`config.mk`:
```
export PLATFORM = asap7
export DESIGN_NAME = pll_lock_reset_ctrl_flat
export DESIGN_NICKNAME = d
export VERILOG_FILES = /design/src/rtl/pll_lock_reset_ctrl_pkg.sv /design/src/rtl/pll_lock_reset_ctrl_if.sv /design/src/rtl/pll_lock_reset_ctrl_cdc_bit_sync.sv /design/src/rtl/pll_lock_reset_ctrl.sv /design/src/flat_wrapper.sv
export SDC_FILE = /design/constraint.sdc
export NUM_CORES = 1
export LEC_CHECK = 0
export ABC_AREA = 1
export BUFFER_PORTS_ARGS = -buffer_cell BUFx2_ASAP7_75t_R
export CAP_MARGIN = 10
export CORE_MARGIN = 1.2
export CORE_UTILIZATION = 50
export CORNER = BC
export DETAILED_ROUTE_END_ITERATION = 10
export PLACE_DENSITY = 0.72
export SYNTH_ARGS = -nofsm -noshare
export SYNTH_HDL_FRONTEND = slang
export SYNTH_HIERARCHICAL = 1
export SYNTH_MINIMUM_KEEP_SIZE = 0
export SYNTH_SLANG_ARGS = --single-unit
export TNS_END_PERCENT = 10
```
`constraint.sdc`:
```
# times in ps, capacitances in fF
create_clock -name clk -period 160 [get_ports clk]
set_input_delay 32 -clock clk [delete_from_list [all_inputs] [get_ports clk]]
set_output_delay 32 -clock clk [all_outputs]
set_load 10 [all_outputs]
```
`src/rtl/pll_lock_reset_ctrl_pkg.sv`:
```
// Shared constants and the reset-sequencer state encoding for the WiMax PHY
// reset controller.
package pll_lock_reset_ctrl_pkg;

    localparam int PLL_SYNC_STAGES        = 2;
    localparam int PLL_LOCK_STABLE_CYCLES = 16;
    localparam int PHY_STAGE_GAP          = 4;
    localparam int NUM_PHY_STAGES         = 4;
    localparam int PLL_LOSS_CNT_W         = 8;

    typedef enum logic [1:0] {
        WAIT_LOCK = 2'd0,
        STABLE    = 2'd1,
        RELEASE   = 2'd2,
        RUN       = 2'd3
    } rst_seq_state_t;

    // Counter width able to hold 0..n-1, never narrower than one bit.
    function automatic int cnt_width(input int n);
        return (n > 1) ? $clog2(n) : 1;
    endfunction

endpackage

```
`src/rtl/pll_lock_reset_ctrl_if.sv`:
```
// Lock/request inputs and per-stage reset/status outputs of the PHY reset
// controller.
interface pll_lock_reset_ctrl_if #(
    parameter int NUM_STAGES = 4,
    parameter int LOSS_CNT_W = 8
);
    logic                  pll_locked;
    logic                  sw_reset_req;
    logic [NUM_STAGES-1:0] stage_rst;
    logic                  phy_ready;
    logic [LOSS_CNT_W-1:0] lock_loss_cnt;
    logic                  locked_sync;

    modport master (
        output pll_locked,
        output sw_reset_req,
        input  stage_rst,
        input  phy_ready,
        input  lock_loss_cnt,
        input  locked_sync
    );

    modport slave (
        input  pll_locked,
        input  sw_reset_req,
        output stage_rst,
        output phy_ready,
        output lock_loss_cnt,
        output locked_sync
    );
endinterface

```
`src/rtl/pll_lock_reset_ctrl_cdc_bit_sync.sv`:
```
// Multi-flop synchroniser for a single asynchronous level signal; clears to 0
// on reset.
module cdc_bit_sync
    import pll_lock_reset_ctrl_pkg::*;
#(
    parameter int SYNC_STAGES = PLL_SYNC_STAGES
) (
    input  logic clk,
    input  logic rst,
    input  logic d,
    output logic q
);

    logic [SYNC_STAGES-1:0] chain_reg;

    always_ff @(posedge clk or posedge rst) begin
        if (rst) begin
            chain_reg <= '0;
        end else begin
            chain_reg <= {chain_reg[SYNC_STAGES-2:0], d};
        end
    end

    assign q = chain_reg[SYNC_STAGES-1];

endmodule

```
`src/rtl/pll_lock_reset_ctrl.sv`:
```
// Qualifies PLL lock and releases the PHY stage resets one by one, re-asserting
// them all on lock loss or software request.
module pll_lock_reset_ctrl
    import pll_lock_reset_ctrl_pkg::*;
#(
    parameter int SYNC_STAGES        = PLL_SYNC_STAGES,
    parameter int LOCK_STABLE_CYCLES = PLL_LOCK_STABLE_CYCLES,
    parameter int STAGE_GAP_CYCLES   = PHY_STAGE_GAP,
    parameter int NUM_STAGES         = NUM_PHY_STAGES,
    parameter int LOSS_CNT_W         = PLL_LOSS_CNT_W
) (
    input  logic                  clk,
    input  logic                  rst,
    pll_lock_reset_ctrl_if.slave  bus
);

    localparam int STABLE_W = cnt_width(LOCK_STABLE_CYCLES);
    localparam int GAP_W    = cnt_width(STAGE_GAP_CYCLES);
    localparam int IDX_W    = cnt_width(NUM_STAGES);

    localparam logic [STABLE_W-1:0] STABLE_LAST = STABLE_W'(LOCK_STABLE_CYCLES - 1);
    localparam logic [GAP_W-1:0]    GAP_LAST    = GAP_W'(STAGE_GAP_CYCLES - 1);
    localparam logic [IDX_W-1:0]    IDX_LAST    = IDX_W'(NUM_STAGES - 1);

    rst_seq_state_t state_reg, state_next;
    logic [STABLE_W-1:0]   stable_cnt_reg, stable_cnt_next;
    logic [GAP_W-1:0]      gap_cnt_reg, gap_cnt_next;
    logic [IDX_W-1:0]      stage_idx_reg, stage_idx_next;
    logic [NUM_STAGES-1:0] stage_rst_reg, stage_rst_next;
    logic                  phy_ready_reg, phy_ready_next;
    logic [LOSS_CNT_W-1:0] loss_cnt_reg, loss_cnt_next;
    logic                  locked_sync_reg;
    logic                  sync_out;

    cdc_bit_sync #(
        .SYNC_STAGES (SYNC_STAGES)
    ) u_lock_sync (
        .clk (clk),
        .rst (rst),
        .d   (bus.pll_locked),
        .q   (sync_out)
    );

    // Extra register stage so the FSM and the status port see the same value.
    always_ff @(posedge clk or posedge rst) begin
        if (rst) begin
            locked_sync_reg <= 1'b0;
        end else begin
            locked_sync_reg <= sync_out;
        end
    end

    always_ff @(posedge clk or posedge rst) begin
        if (rst) begin
            state_reg      <= WAIT_LOCK;
            stable_cnt_reg <= '0;
            gap_cnt_reg    <= '0;
            stage_idx_reg  <= '0;
            stage_rst_reg  <= '1;
            phy_ready_reg  <= 1'b0;
            loss_cnt_reg   <= '0;
        end else begin
            state_reg      <= state_next;
            stable_cnt_reg <= stable_cnt_next;
            gap_cnt_reg    <= gap_cnt_next;
            stage_idx_reg  <= stage_idx_next;
            stage_rst_reg  <= stage_rst_next;
            phy_ready_reg  <= phy_ready_next;
            loss_cnt_reg   <= loss_cnt_next;
        end
    end

    always_comb begin
        state_next      = state_reg;
        stable_cnt_next = stable_cnt_reg;
        gap_cnt_next    = gap_cnt_reg;
        stage_idx_next  = stage_idx_reg;
        stage_rst_next  = stage_rst_reg;
        phy_ready_next  = phy_ready_reg;
        loss_cnt_next   = loss_cnt_reg;

        unique case (state_reg)
            WAIT_LOCK: begin
                stage_rst_next = '1;
                phy_ready_next = 1'b0;
                if (locked_sync_reg) begin
                    state_next      = STABLE;
                    stable_cnt_next = '0;
                end
            end

            STABLE: begin
                if (!locked_sync_reg || bus.sw_reset_req) begin
                    state_next = WAIT_LOCK;
                end else if (stable_cnt_reg == STABLE_LAST) begin
                    state_next     = RELEASE;
                    gap_cnt_next   = '0;
                    stage_idx_next = '0;
                end else begin
                    stable_cnt_next = stable_cnt_reg + STABLE_W'(1);
                end
            end

            RELEASE, RUN: begin
                // Lock loss takes priority so a coincident request still counts.
                if (!locked_sync_reg || bus.sw_reset_req) begin
                    state_next     = WAIT_LOCK;
                    stage_rst_next = '1;
                    phy_ready_next = 1'b0;
                    if (!locked_sync_reg && (loss_cnt_reg != '1)) begin
                        loss_cnt_next = loss_cnt_reg + LOSS_CNT_W'(1);
                    end
                end else if (state_reg == RELEASE) begin
                    if (gap_cnt_reg == GAP_LAST) begin
                        gap_cnt_next   = '0;
                        stage_rst_next = stage_rst_reg & ~(NUM_STAGES'(1) << stage_idx_reg);
                        if (stage_idx_reg == IDX_LAST) begin
                            state_next     = RUN;
                            phy_ready_next = 1'b1;
                        end else begin
                            stage_idx_next = stage_idx_reg + IDX_W'(1);
                        end
                    end else begin
                        gap_cnt_next = gap_cnt_reg + GAP_W'(1);
                    end
                end
            end

            default: begin
                state_next = WAIT_LOCK;
            end
        endcase
    end

    assign bus.stage_rst     = stage_rst_reg;
    assign bus.phy_ready     = phy_ready_reg;
    assign bus.lock_loss_cnt = loss_cnt_reg;
    assign bus.locked_sync   = locked_sync_reg;

endmodule

```
`src/flat_wrapper.sv`:
```
// flat-port wrapper written by rule: the top's interface ports become plain ports
module pll_lock_reset_ctrl_flat import pll_lock_reset_ctrl_pkg::*;
#(
    parameter int SYNC_STAGES        = PLL_SYNC_STAGES,
    parameter int LOCK_STABLE_CYCLES = PLL_LOCK_STABLE_CYCLES,
    parameter int STAGE_GAP_CYCLES   = PHY_STAGE_GAP,
    parameter int NUM_STAGES         = NUM_PHY_STAGES,
    parameter int LOSS_CNT_W         = PLL_LOSS_CNT_W
)
  (clk, rst, bus_pll_locked, bus_sw_reset_req, bus_stage_rst, bus_phy_ready, bus_lock_loss_cnt, bus_locked_sync);
  pll_lock_reset_ctrl_if #(.NUM_STAGES(NUM_STAGES), .LOSS_CNT_W(LOSS_CNT_W)) bus_i ();
  input  logic clk;
  input  logic rst;
  input wire logic [$bits(bus_i.pll_locked)-1:0] bus_pll_locked;
  input wire logic [$bits(bus_i.sw_reset_req)-1:0] bus_sw_reset_req;
  output wire logic [$bits(bus_i.stage_rst)-1:0] bus_stage_rst;
  output wire logic [$bits(bus_i.phy_ready)-1:0] bus_phy_ready;
  output wire logic [$bits(bus_i.lock_loss_cnt)-1:0] bus_lock_loss_cnt;
  output wire logic [$bits(bus_i.locked_sync)-1:0] bus_locked_sync;
  assign bus_i.pll_locked = bus_pll_locked;
  assign bus_i.sw_reset_req = bus_sw_reset_req;
  assign bus_stage_rst = bus_i.stage_rst;
  assign bus_phy_ready = bus_i.phy_ready;
  assign bus_lock_loss_cnt = bus_i.lock_loss_cnt;
  assign bus_locked_sync = bus_i.locked_sync;
  pll_lock_reset_ctrl #(.SYNC_STAGES(SYNC_STAGES), .LOCK_STABLE_CYCLES(LOCK_STABLE_CYCLES), .STAGE_GAP_CYCLES(STAGE_GAP_CYCLES), .NUM_STAGES(NUM_STAGES), .LOSS_CNT_W(LOSS_CNT_W)) u_core (.clk(clk), .rst(rst), .bus(bus_i));
endmodule
```
==> flow_summary.json, run 1 <==
{
  "status": "finished, violations left",
  "failed_checks": "setup timing",
  "netlist_instances": 186,
  "root_buffer": "BUFx2",
  "remaining_drc_errors": 0,
  "synth_top_area_frac": 0.405,
  "placed_area_um2": 30.1,
  "hold_viol_final": 0,
  "first_global_vias": 1590,
  "maxCapViolCount": 0,
  "drive_gt1_frac": 0.340,
  "fin_crit_ps": 165,
  "path_clk_slew_ps": 32,
  "r2r_end": "u_core/stage_idx_reg[1]$_DFFE_PP0P_",
  "clock_path_buffers": 2,
  "finalCritPeriodShare": 1.03,
  "cts_max_level": 1,
  "gp_congestion": 0.522,
  "synth_commonest_cells": "NAND2x1, INVx1, DFFASRHQNx1",
  "r2r_slack_ps": -5,
  "dp_worst_setup_slack_ps": -0.980,
  "die_h_um": 9.37,
  "min_from": "bus_pll_locked",
  "diodes": 0,
  "vias_per_cell": 5.19,
  "crit_fanout": 6,
  "worstHoldPathType": "input pin to flip-flop",
  "area_delta_synth_final_pct": 35.8,
  "dp_hpwl_um": 313,
  "postLayoutSetupSlackWorst_ps": -4.62,
  "worstPathArrival_ps": 189,
  "drv_slew": 0,
  "overflow": 0,
  "synth_top_cell_by_area": "DFFASRHQNx1",
  "rsz0062_at_grt": "yes",
  "ir_drop_mv": 5.99,
  "worst_pin_slew_ps": 39.9,
  "final_area_um2": 33.0,
  "grt_use_total": 0.0612,
  "final.setup_skew_ps": 3.01,
  "min_path_cells": 2,
  "max_freq_mhz": 6070,
  "setup-violations-final": 11,
  "finish.net_count": 270,
  "power_leakage_nw": 19.2,
  "cts_buffers": 3,
  "start_util": 0.521,
  "synth_ff_type": "DFFASRHQNx1",
  "row_count": 25,
  "clk_latency_ps": 37,
  "synth.most_common_cell": "NAND2x1",
  "syn_area_per_cell_um2": 0.131,
  "reg2reg_from": "u_core/state_reg[1]$_DFFE_PP0P_",
  "largest_reg_flops": 8,
  "synth_seq_cells": 26,
  "synth_cell_type_count": 23,
  "synth.area.top_cells": "DFFASRHQNx1, NAND2x1, NOR2x1",
  "holdPathEnd": "u_core/u_lock_sync/chain_reg[0]$_DFF_PP0_",
  "end_kind": "flip-flop",
  "ys_seq_area_frac": 0.405,
  "cp.required_ps": 184,
  "core_um2": 46.7,
  "start_kind": "flip-flop",
  "wire_per_inst_um": 1.29,
  "r2r_cells": 9,
  "critical_path_class": "flip-flop to flip-flop",
  "max_slew_margin": 0.875,
  "async_reset_ff_frac": 1.00,
  "cts.sink_count": 26,
  "dr.first_iter.drc_count": 26,
  "die_x_um": 9.37,
  "die-area_um2": 87.9,
  "grt_pass1_wl_um": 695,
  "postRouteAntennaNets": 0,
  "drtPass1Iterations": 2,
  "wl_um": 405,
  "grt_max_degree": 25,
  "ys_warn_count": 34,
  "io_pins": 18,
  "cts_tree": "done",
  "num_vias": 1635,
  "port_buffers": 17,
  "power-per-cell-area_nw_per_um2": 37000,
  "synth_area_um2": 24.3
}
## logic make-up after synthesis
kind of cell,synth area share
other,0.00360
and+or+nand+nor,0.345
xor gates and xnor gates,0.0396
AOI/OAI and AO/OA,0.119
DFF,0.405
buffers and inverters,0.0875
## layout by cell type (no fill, tap or decap)
cell type	synthesis	final
AO21x1	8	7
NAND2x1	43	39
NOR2x1	21	19
NOR2x2	3	5
NOR3x1	3	3
OR4x1	1	1
AO21x2	0	1
NAND3x1	5	5
TIEHIx1	2	26
INVx1	32	26
OAI21x1	11	11
AND2x2	1	1
BUFx12f	0	1
NOR3x2	1	1
NAND2x2	1	5
BUFx2	0	11
AOI21x1	7	7
BUFx3	1	29
INVx2	2	6
BUFx6f	1	14
AND3x1	5	5
INVx3	4	5
BUFx8	0	1
OA21x2	1	1
DFFASRHQNx1	26	26
BUFx4f	0	1
XOR2x2	6	6
INVx4	1	2
## layer usage
| layer | routed length (µm) | vias up | global-route usage |
|---|---|---|---|
| M1 | - | 688 | - |
| M2 | 162 | 878 | 0.139 |
| M3 | 211 | 53 | 0.123 |
| M4 | 19 | 16 | 0.0145 |
| M5 | 12 | 0 | 0.0209 |
| M6 | 0 | 0 | 0 |
| M7 | 0 | - | 0 |
## stage by stage
step / instances / power, W / utilization / hold slack [ps] / setup TNS (ps)
4_1_cts: 313 / 0.00120 / 0.692 / 0.585 / -22.7
5_1_grt: 315 / 0.00127 / 0.708 / -0.398 / -138
6_report: 315 / 0.00122 / 0.708 / 1.77 / -19.8
3_5_place_dp: 298 / 0.000995 / 0.646 / 32.4 / -3.68
3_3_place_gp: 298 / 0.000991 / 0.646 / 32.2 / 0
2_1_floorplan: 210 / 0.000846 / - / 17.7 / -125
## where the power goes
| part | switching, W | internal [W] | leakage [nW] | total [W] |
|---|---|---|---|---|
| logic | 0.000459 | 0.000312 | 16.0 | 0.000771 |
| registers | 0.0000430 | 0.000280 | 2.88 | 0.000323 |
| clock network | 0.0000738 | 0.0000540 | 0.283 | 0.000128 |
## area by class of cell
| type | instances | area [µm²] |
|---|---|---|
| inverters | 39 | 2.03 |
| repair buffers | 53 | 5.54 |
| flip-flops and latches | 26 | 9.86 |
| multi-input cells | 117 | 12.6 |
| clock buffers | 4 | 0.394 |
| well taps | 50 | 1.46 |
| tie cells | 26 | 1.14 |
| fillers | 275 | 13.6 |
## worst max-delay path, stage by stage, from the launching register on
cell and delay (ps):
DFFASRHQNx1 47, BUFx6f 20, INVx4 7, NOR2x2 12
INVx2 9, AOI21x1 10, NOR2x1 13, BUFx3 16
NAND3x1 7, NAND2x1 8
## repair_timing
action / 4_1_cts / 5_1_grt
resized for setup: 32 / 17
hold buffers: 2 / 1
pin swaps: 8 / 11
setup endpoints to repair: 24 / 31
endpoints found under the hold margin: 3 / 2
setup buffers: 9 / 1
## worst max path at each step
| stage | start | to | slack [ps] | depth (start not counted) |
|---|---|---|---|---|
| 6_report | u_core/state_reg[1]$_DFFE_PP0P_ | u_core/stage_idx_reg[1]$_DFFE_PP0P_ | -5 | 9 |
| 5_1_grt | u_core/state_reg[1]$_DFFE_PP0P_ | u_core/stage_idx_reg[1]$_DFFE_PP0P_ | -11 | 9 |
| 4_1_cts | u_core/state_reg[1]$_DFFE_PP0P_ | u_core/stable_cnt_reg[2]$_DFFE_PP0P_ | -3 | 7 |
| 3_5_place_dp | u_core/state_reg[1]$_DFFE_PP0P_ | u_core/stable_cnt_reg[0]$_DFFE_PP0P_ | -1 | 7 |
| 3_3_place_gp | u_core/state_reg[1]$_DFFE_PP0P_ | u_core/stable_cnt_reg[1]$_DFFE_PP0P_ | 1 | 7 |
| 2_1_floorplan | u_core/bus.locked_sync$_DFF_PP0_ | u_core/bus.lock_loss_cnt[4]$_DFFE_PP0P_ | -24 | 6 |
Power figures use the tool's default switching activity.
==> inputs of run 2 (changes only) <==
Clock period 160 ps to 150 ps, I/O delays scaled along.
==> run 2 against run 1 <==
Compared with the run above: the flow still finishes with violations (setup timing); critical endpoint is now u_core/bus.lock_loss_cnt[0]$_DFFE_PP0P_; sequential share of layout area is 1.8 points lower; via count up 9.7%; maximum frequency down 2.1%; clock power is 11% lower; sequential cell count unchanged; count of clock-buffer cells in the layout decreased by 1; die area is the same; global-route usage is 0.98 points higher; utilization is 4.6 points higher; first-iteration DRC count fell by 27%.
==> flow_summary.json, run 2 (synthesis gave the netlist of run 1 again) <==
{
  "maxCapViolCount": 0,
  "r2r_slack_ps": -18,
  "reg2reg_from": "u_core/bus.lock_loss_cnt[0]$_DFFE_PP0P_",
  "end_kind": "flip-flop",
  "area_delta_synth_final_pct": 44.5,
  "failed_checks": "setup timing",
  "cts_max_level": 1,
  "grt_max_degree": 16,
  "overflow": 0,
  "worstHoldPathType": "input pin to asynchronous set/reset pin",
  "cts_buffers": 3,
  "p_seq_frac": 0.252,
  "setup-violations-final": 30,
  "power_leakage_nw": 21.6,
  "dr.first_iter.drc_count": 19,
  "io_pins": 18,
  "dp_cells": 320,
  "die-area_um2": 87.9,
  "drtPass1Iterations": 4,
  "hold_viol_final": 0,
  "ir_drop_mv": 6.61,
  "cts_tree": "done",
  "postRouteAntennaNets": 0,
  "start_kind": "flip-flop",
  "first_global_vias": 1803,
  "rsz0062_at_grt": "yes",
  "critical_path_class": "flip-flop to flip-flop",
  "core_um2": 46.7,
  "wl_um": 463,
  "diodes": 0,
  "p_int_w": 0.000736,
  "dp_hpwl_um": 356,
  "pwr-share-comb": 0.665,
  "worst_pin_slew_ps": 64.3,
  "post-route-util": 0.753,
  "slowest_delay_ps": 50,
  "cp.required_ps": 180,
  "finish.net_count": 294,
  "clock_path_buffers": 2,
  "vias_per_cell": 5.29,
  "port_buffers": 17,
  "grt_use_total": 0.0710,
  "clock_power_share": 0.083,
  "die_h_um": 9.37,
  "final_area_um2": 35.2,
  "status": "finished, violations left",
  "dp_worst_setup_slack_ps": -8.83,
  "fin_crit_ps": 168,
  "final.setup_skew_ps": 3.46,
  "cp_cell_sequence": "BUFx3, NOR2x2, NAND2x1, NOR3x1, NOR2x1, XOR2x2",
  "stdcell_count": 339,
  "cts.sink_count": 26,
  "num_vias": 1793,
  "clk_latency_ps": 38,
  "max_slew_margin": 0.799,
  "row_count": 25,
  "drive_gt1_frac": 0.394,
  "p_switching_w": 0.000642,
  "r2r_cells": 6,
  "finalCritPeriodShare": 1.12,
  "crit_slowest_cell": "DFFASRHQNx1",
  "dr_wl_m3_um": 253,
  "final_cell_mix": "BUFx3, NAND2x1, DFFASRHQNx1, TIEHIx1, INVx1",
  "die_x_um": 9.37,
  "wl_m4_um": 22,
  "drv_slew": 0,
  "timing.hold.ws_ps": 10.7,
  "grt_pass1_wl_um": 795,
  "postLayoutSetupSlackWorst_ps": -18.1,
  "max_freq_mhz": 5950,
  "gp_congestion": 0.545,
  "start_util": 0.521,
  "r2r_end": "u_core/bus.lock_loss_cnt[0]$_DFFE_PP0P_",
  "largest_reg_flops": 8,
  "wl_m2_um": 176,
  "path_clk_slew_ps": 34,
  "power-per-cell-area_nw_per_um2": 39200,
  "swShare": 0.466,
  "layout_commonest_cell": "BUFx3",
  "root_buffer": "BUFx2",
  "worstPathArrival_ps": 198,
  "crit_fanout": 4,
  "remaining_drc_errors": 0,
  "wire_per_inst_um": 1.37,
  "placed_area_um2": 32.0
}
-- run 2: critical path: cells and delay by family (launching register included) --
family / cells / cell delay [ps]
flops: 1 / 50
buf+inv: 1 / 17
xor+xnor: 1 / 27
simple gates: 4 / 63
-- run 2: area by class of cell --
class | count | area [µm²]
Tie cell | 26 | 1.14
Clock inverter | 1 | 0.0729
Sequential cell | 26 | 9.86
Inverter | 39 | 2.06
Timing Repair Buffer | 77 | 7.86
Fill cell | 241 | 11.5
Multi-Input combinational cell | 117 | 12.5
Clock buffer | 3 | 0.219
Tap cell | 50 | 1.46
-- run 2: timing repair --
item	4_1_cts	5_1_grt
setup buffers	12	0
hold buffers	4	0
endpoints found under the hold margin	3	0
endpoints found under the setup margin	33	34
resized for setup	55	5
pin swaps	16	7
-- run 2: metal layers --
layer,up-vias,share of wire,global-route usage
M3,52,0.55,0.158
M4,16,0.048,0.0149
M5,0,0.024,0.0223
M7,-,0,0
M6,0,0,0
M2,989,0.38,0.146
M1,736,-,-
-- run 2: power by group through the flow --
stage	registers [W]	logic [W]	clock network, W
after CTS	0.000346	0.000906	0.000117
after global routing	0.000351	0.000952	0.000124
after detailed placement	0.000358	0.000782	0
after floorplan	0.000376	0.000527	0
final	0.000348	0.000915	0.000114
after global placement	0.000357	0.000777	0
-- run 2: through the flow --
stage / power (W) / TNS, ps
final: 0.00138 / -325
after global routing: 0.00143 / -505
after CTS: 0.00137 / -313
after detailed placement: 0.00114 / -82.3
after global placement: 0.00113 / -53.9
after floorplan: 0.000902 / -306
-- run 2: worst max path at each step --
stage | startpoint | endpoint | cells after the start
3_5_place_dp | u_core/state_reg[1]$_DFFE_PP0P_ | u_core/gap_cnt_reg[0]$_DFFE_PP0P_ | 8
4_1_cts | u_core/bus.locked_sync$_DFF_PP0_ | bus_locked_sync | 4
5_1_grt | u_core/bus.locked_sync$_DFF_PP0_ | bus_locked_sync | 4
2_1_floorplan | u_core/bus.locked_sync$_DFF_PP0_ | u_core/bus.lock_loss_cnt[4]$_DFFE_PP0P_ | 6
6_report | u_core/bus.lock_loss_cnt[0]$_DFFE_PP0P_ | u_core/bus.lock_loss_cnt[0]$_DFFE_PP0P_ | 6
3_3_place_gp | u_core/state_reg[1]$_DFFE_PP0P_ | u_core/gap_cnt_reg[0]$_DFFE_PP0P_ | 8
==> inputs of run 3 (changes only) <==
Settings changed: BUFFER_PORTS_ARGS -buffer_cell BUFx2_ASAP7_75t_R to unset, DONT_BUFFER_PORTS set to 1, PLACE_DENSITY 0.72 to 0.68.
==> run 3 against run 2 <==
Compared with the run above: the flow still finishes with violations (setup timing); sequential cell count did not move; clock skew barely moved; sequential power about the same; die area is the same; count of clock-buffer cells in the layout unchanged; largest cell class unchanged.
==> flow_summary.json, run 3 (synthesis gave the netlist of run 1 again) <==
{
  "max_slew_margin": 0.768,
  "clk_latency_ps": 38,
  "start_kind": "flip-flop",
  "core_um2": 46.7,
  "crit_slowest_cell": "DFFASRHQNx1",
  "slowest_delay_ps": 47,
  "finish.net_count": 282,
  "endpoint": "u_core/gap_cnt_reg[0]$_DFFE_PP0P_",
  "n_fill_cell": 236,
  "power_leakage_nw": 20.0,
  "cts_max_level": 1,
  "final_area_um2": 33.8,
  "cp_cell_sequence": "BUFx6f, INVx4, NOR2x2, INVx2, AOI21x1, NOR2x1, NAND2x1, AND2x2",
  "cp.required_ps": 179,
  "r2r_slack_ps": -16,
  "rsz0062_at_grt": "yes",
  "num_vias": 1784,
  "area_delta_synth_final_pct": 39.2,
  "dp_worst_setup_slack_ps": -11.0,
  "clock_path_buffers": 2,
  "dr.first_iter.drc_count": 27,
  "worstHoldPathType": "input pin to asynchronous set/reset pin",
  "grt_max_degree": 16,
  "die_h_um": 9.37,
  "grt_use_total": 0.0677,
  "crit_fanout": 6,
  "critical_path_class": "flip-flop to flip-flop",
  "row_count": 25,
  "cpLargestDelayFamily": "simple AND/OR/NAND/NOR gates",
  "failed_checks": "setup timing",
  "stdcell_count": 327,
  "drtPass1Iterations": 2,
  "drive_gt1_frac": 0.372,
  "start_util": 0.521,
  "postLayoutSetupSlackWorst_ps": -15.8,
  "multi_input_area_um2": 12.4,
  "p_total_w": 0.00136,
  "cts_tree": "done",
  "grt_pass1_wl_um": 765,
  "placed_area_um2": 31.0,
  "root_buffer": "BUFx2",
  "diodes": 0,
  "reg2reg_from": "u_core/state_reg[1]$_DFFE_PP0P_",
  "final.setup_skew_ps": 3.43,
  "final_cell_mix": "BUFx3, NAND2x1, DFFASRHQNx1, TIEHIx1, INVx1",
  "cts.sink_count": 26,
  "first_global_vias": 1729,
  "remaining_drc_errors": 0,
  "r2r_end": "u_core/gap_cnt_reg[0]$_DFFE_PP0P_",
  "gp_congestion": 0.538,
  "io_pins": 18,
  "wire_per_inst_um": 1.41,
  "setup-violations-final": 29,
  "max_freq_mhz": 6030,
  "wl_um": 462,
  "overflow": 0,
  "worstPathArrival_ps": 195,
  "layout_commonest_cell": "BUFx3",
  "r2r_cells": 8,
  "ff_latch_area_um2": 9.86,
  "fin_crit_ps": 166,
  "ir_drop_mv": 9.67,
  "die_x_um": 9.37,
  "power-per-cell-area_nw_per_um2": 40100,
  "maxCapViolCount": 0,
  "path_clk_slew_ps": 33,
  "crit_cells": 8,
  "postRouteAntennaNets": 0,
  "hold_viol_final": 0,
  "dp_cells": 306,
  "cp-startpoint": "u_core/state_reg[1]$_DFFE_PP0P_",
  "status": "finished, violations left",
  "largest_reg_flops": 8,
  "cts_buffers": 3,
  "drv_slew": 0,
  "end_kind": "flip-flop",
  "die-area_um2": 87.9,
  "dp_hpwl_um": 359,
  "worst_pin_slew_ps": 74.3,
  "finalCritPeriodShare": 1.11,
  "cp.buffers_inverters": 3,
  "vias_per_cell": 5.46,
  "port_buffers": 0
}
==> run 3: cell types whose count changed in the layout (fill, tap and decap cells not counted), sizes merged <==
cell,before,now
BUF,80,68
==> run 3: per-layer routing <==
| metal | up-vias | global-route usage | wire [µm] |
|---|---|---|---|
| M5 | 0 | 0.0155 | 9 |
| M4 | 12 | 0.0159 | 31 |
| M2 | 987 | 0.145 | 164 |
| M6 | 0 | 0 | 0 |
| M1 | 712 | - | - |
| M3 | 73 | 0.149 | 257 |
| M7 | - | 0 | 0 |
==> run 3: layout make-up <==
type	count	area share
inverter	39	0.0646
multi-input combinational	117	0.368
clock buffer	3	0.00646
tap	50	0.0431
sequential	26	0.291
timing repair buffer	65	0.191
clock inverter	1	0.00215
tie	26	0.0336
==> run 3: how the worst min path moves through the flow <==
| stage | startpoint | endpoint | slack (ps) | cells after the start |
|---|---|---|---|---|
| floorplan | rst | u_core/u_lock_sync/chain_reg[0]$_DFF_PP0_ | 16 | 1 |
| global placement | rst | u_core/u_lock_sync/chain_reg[1]$_DFF_PP0_ | 16 | 1 |
| detailed placement | rst | u_core/u_lock_sync/chain_reg[0]$_DFF_PP0_ | 16 | 1 |
| CTS | rst | u_core/u_lock_sync/chain_reg[0]$_DFF_PP0_ | 8 | 4 |
| global route | rst | u_core/u_lock_sync/chain_reg[0]$_DFF_PP0_ | 7 | 4 |
| finish | rst | u_core/u_lock_sync/chain_reg[1]$_DFF_PP0_ | 9 | 4 |
==> run 3: power breakdown <==
part           internal, W  switching (W)  leakage [nW]
clock network    0.0000315      0.0000813         0.179
registers         0.000299      0.0000484          2.88
logic             0.000391       0.000507          16.9
total             0.000722       0.000637          20.0
==> run 3: metrics by stage <==
stage	setup TNS, ps	util	hold slack (ps)
finish	-307	0.725	9.00
global route	-473	0.725	7.50
CTS	-307	0.717	8.07
detailed placement	-139	0.665	16.0
global placement	-68.8	0.665	15.9
floorplan	-306	-	15.7
==> run 3: worst min-delay path: stages <==
cell,delay (ps)
BUFx2,11
BUFx2,14
INVx3,4
BUFx2,13
==> run 3: what timing repair did <==
action / 4_1_cts / 5_1_grt
pin swaps: 10 / 10
setup endpoints to repair: 31 / 32
gates resized for setup: 37 / 7
hold buffers: 6 / 0
setup buffers: 8 / 3
endpoints found under the hold margin: 7 / 0
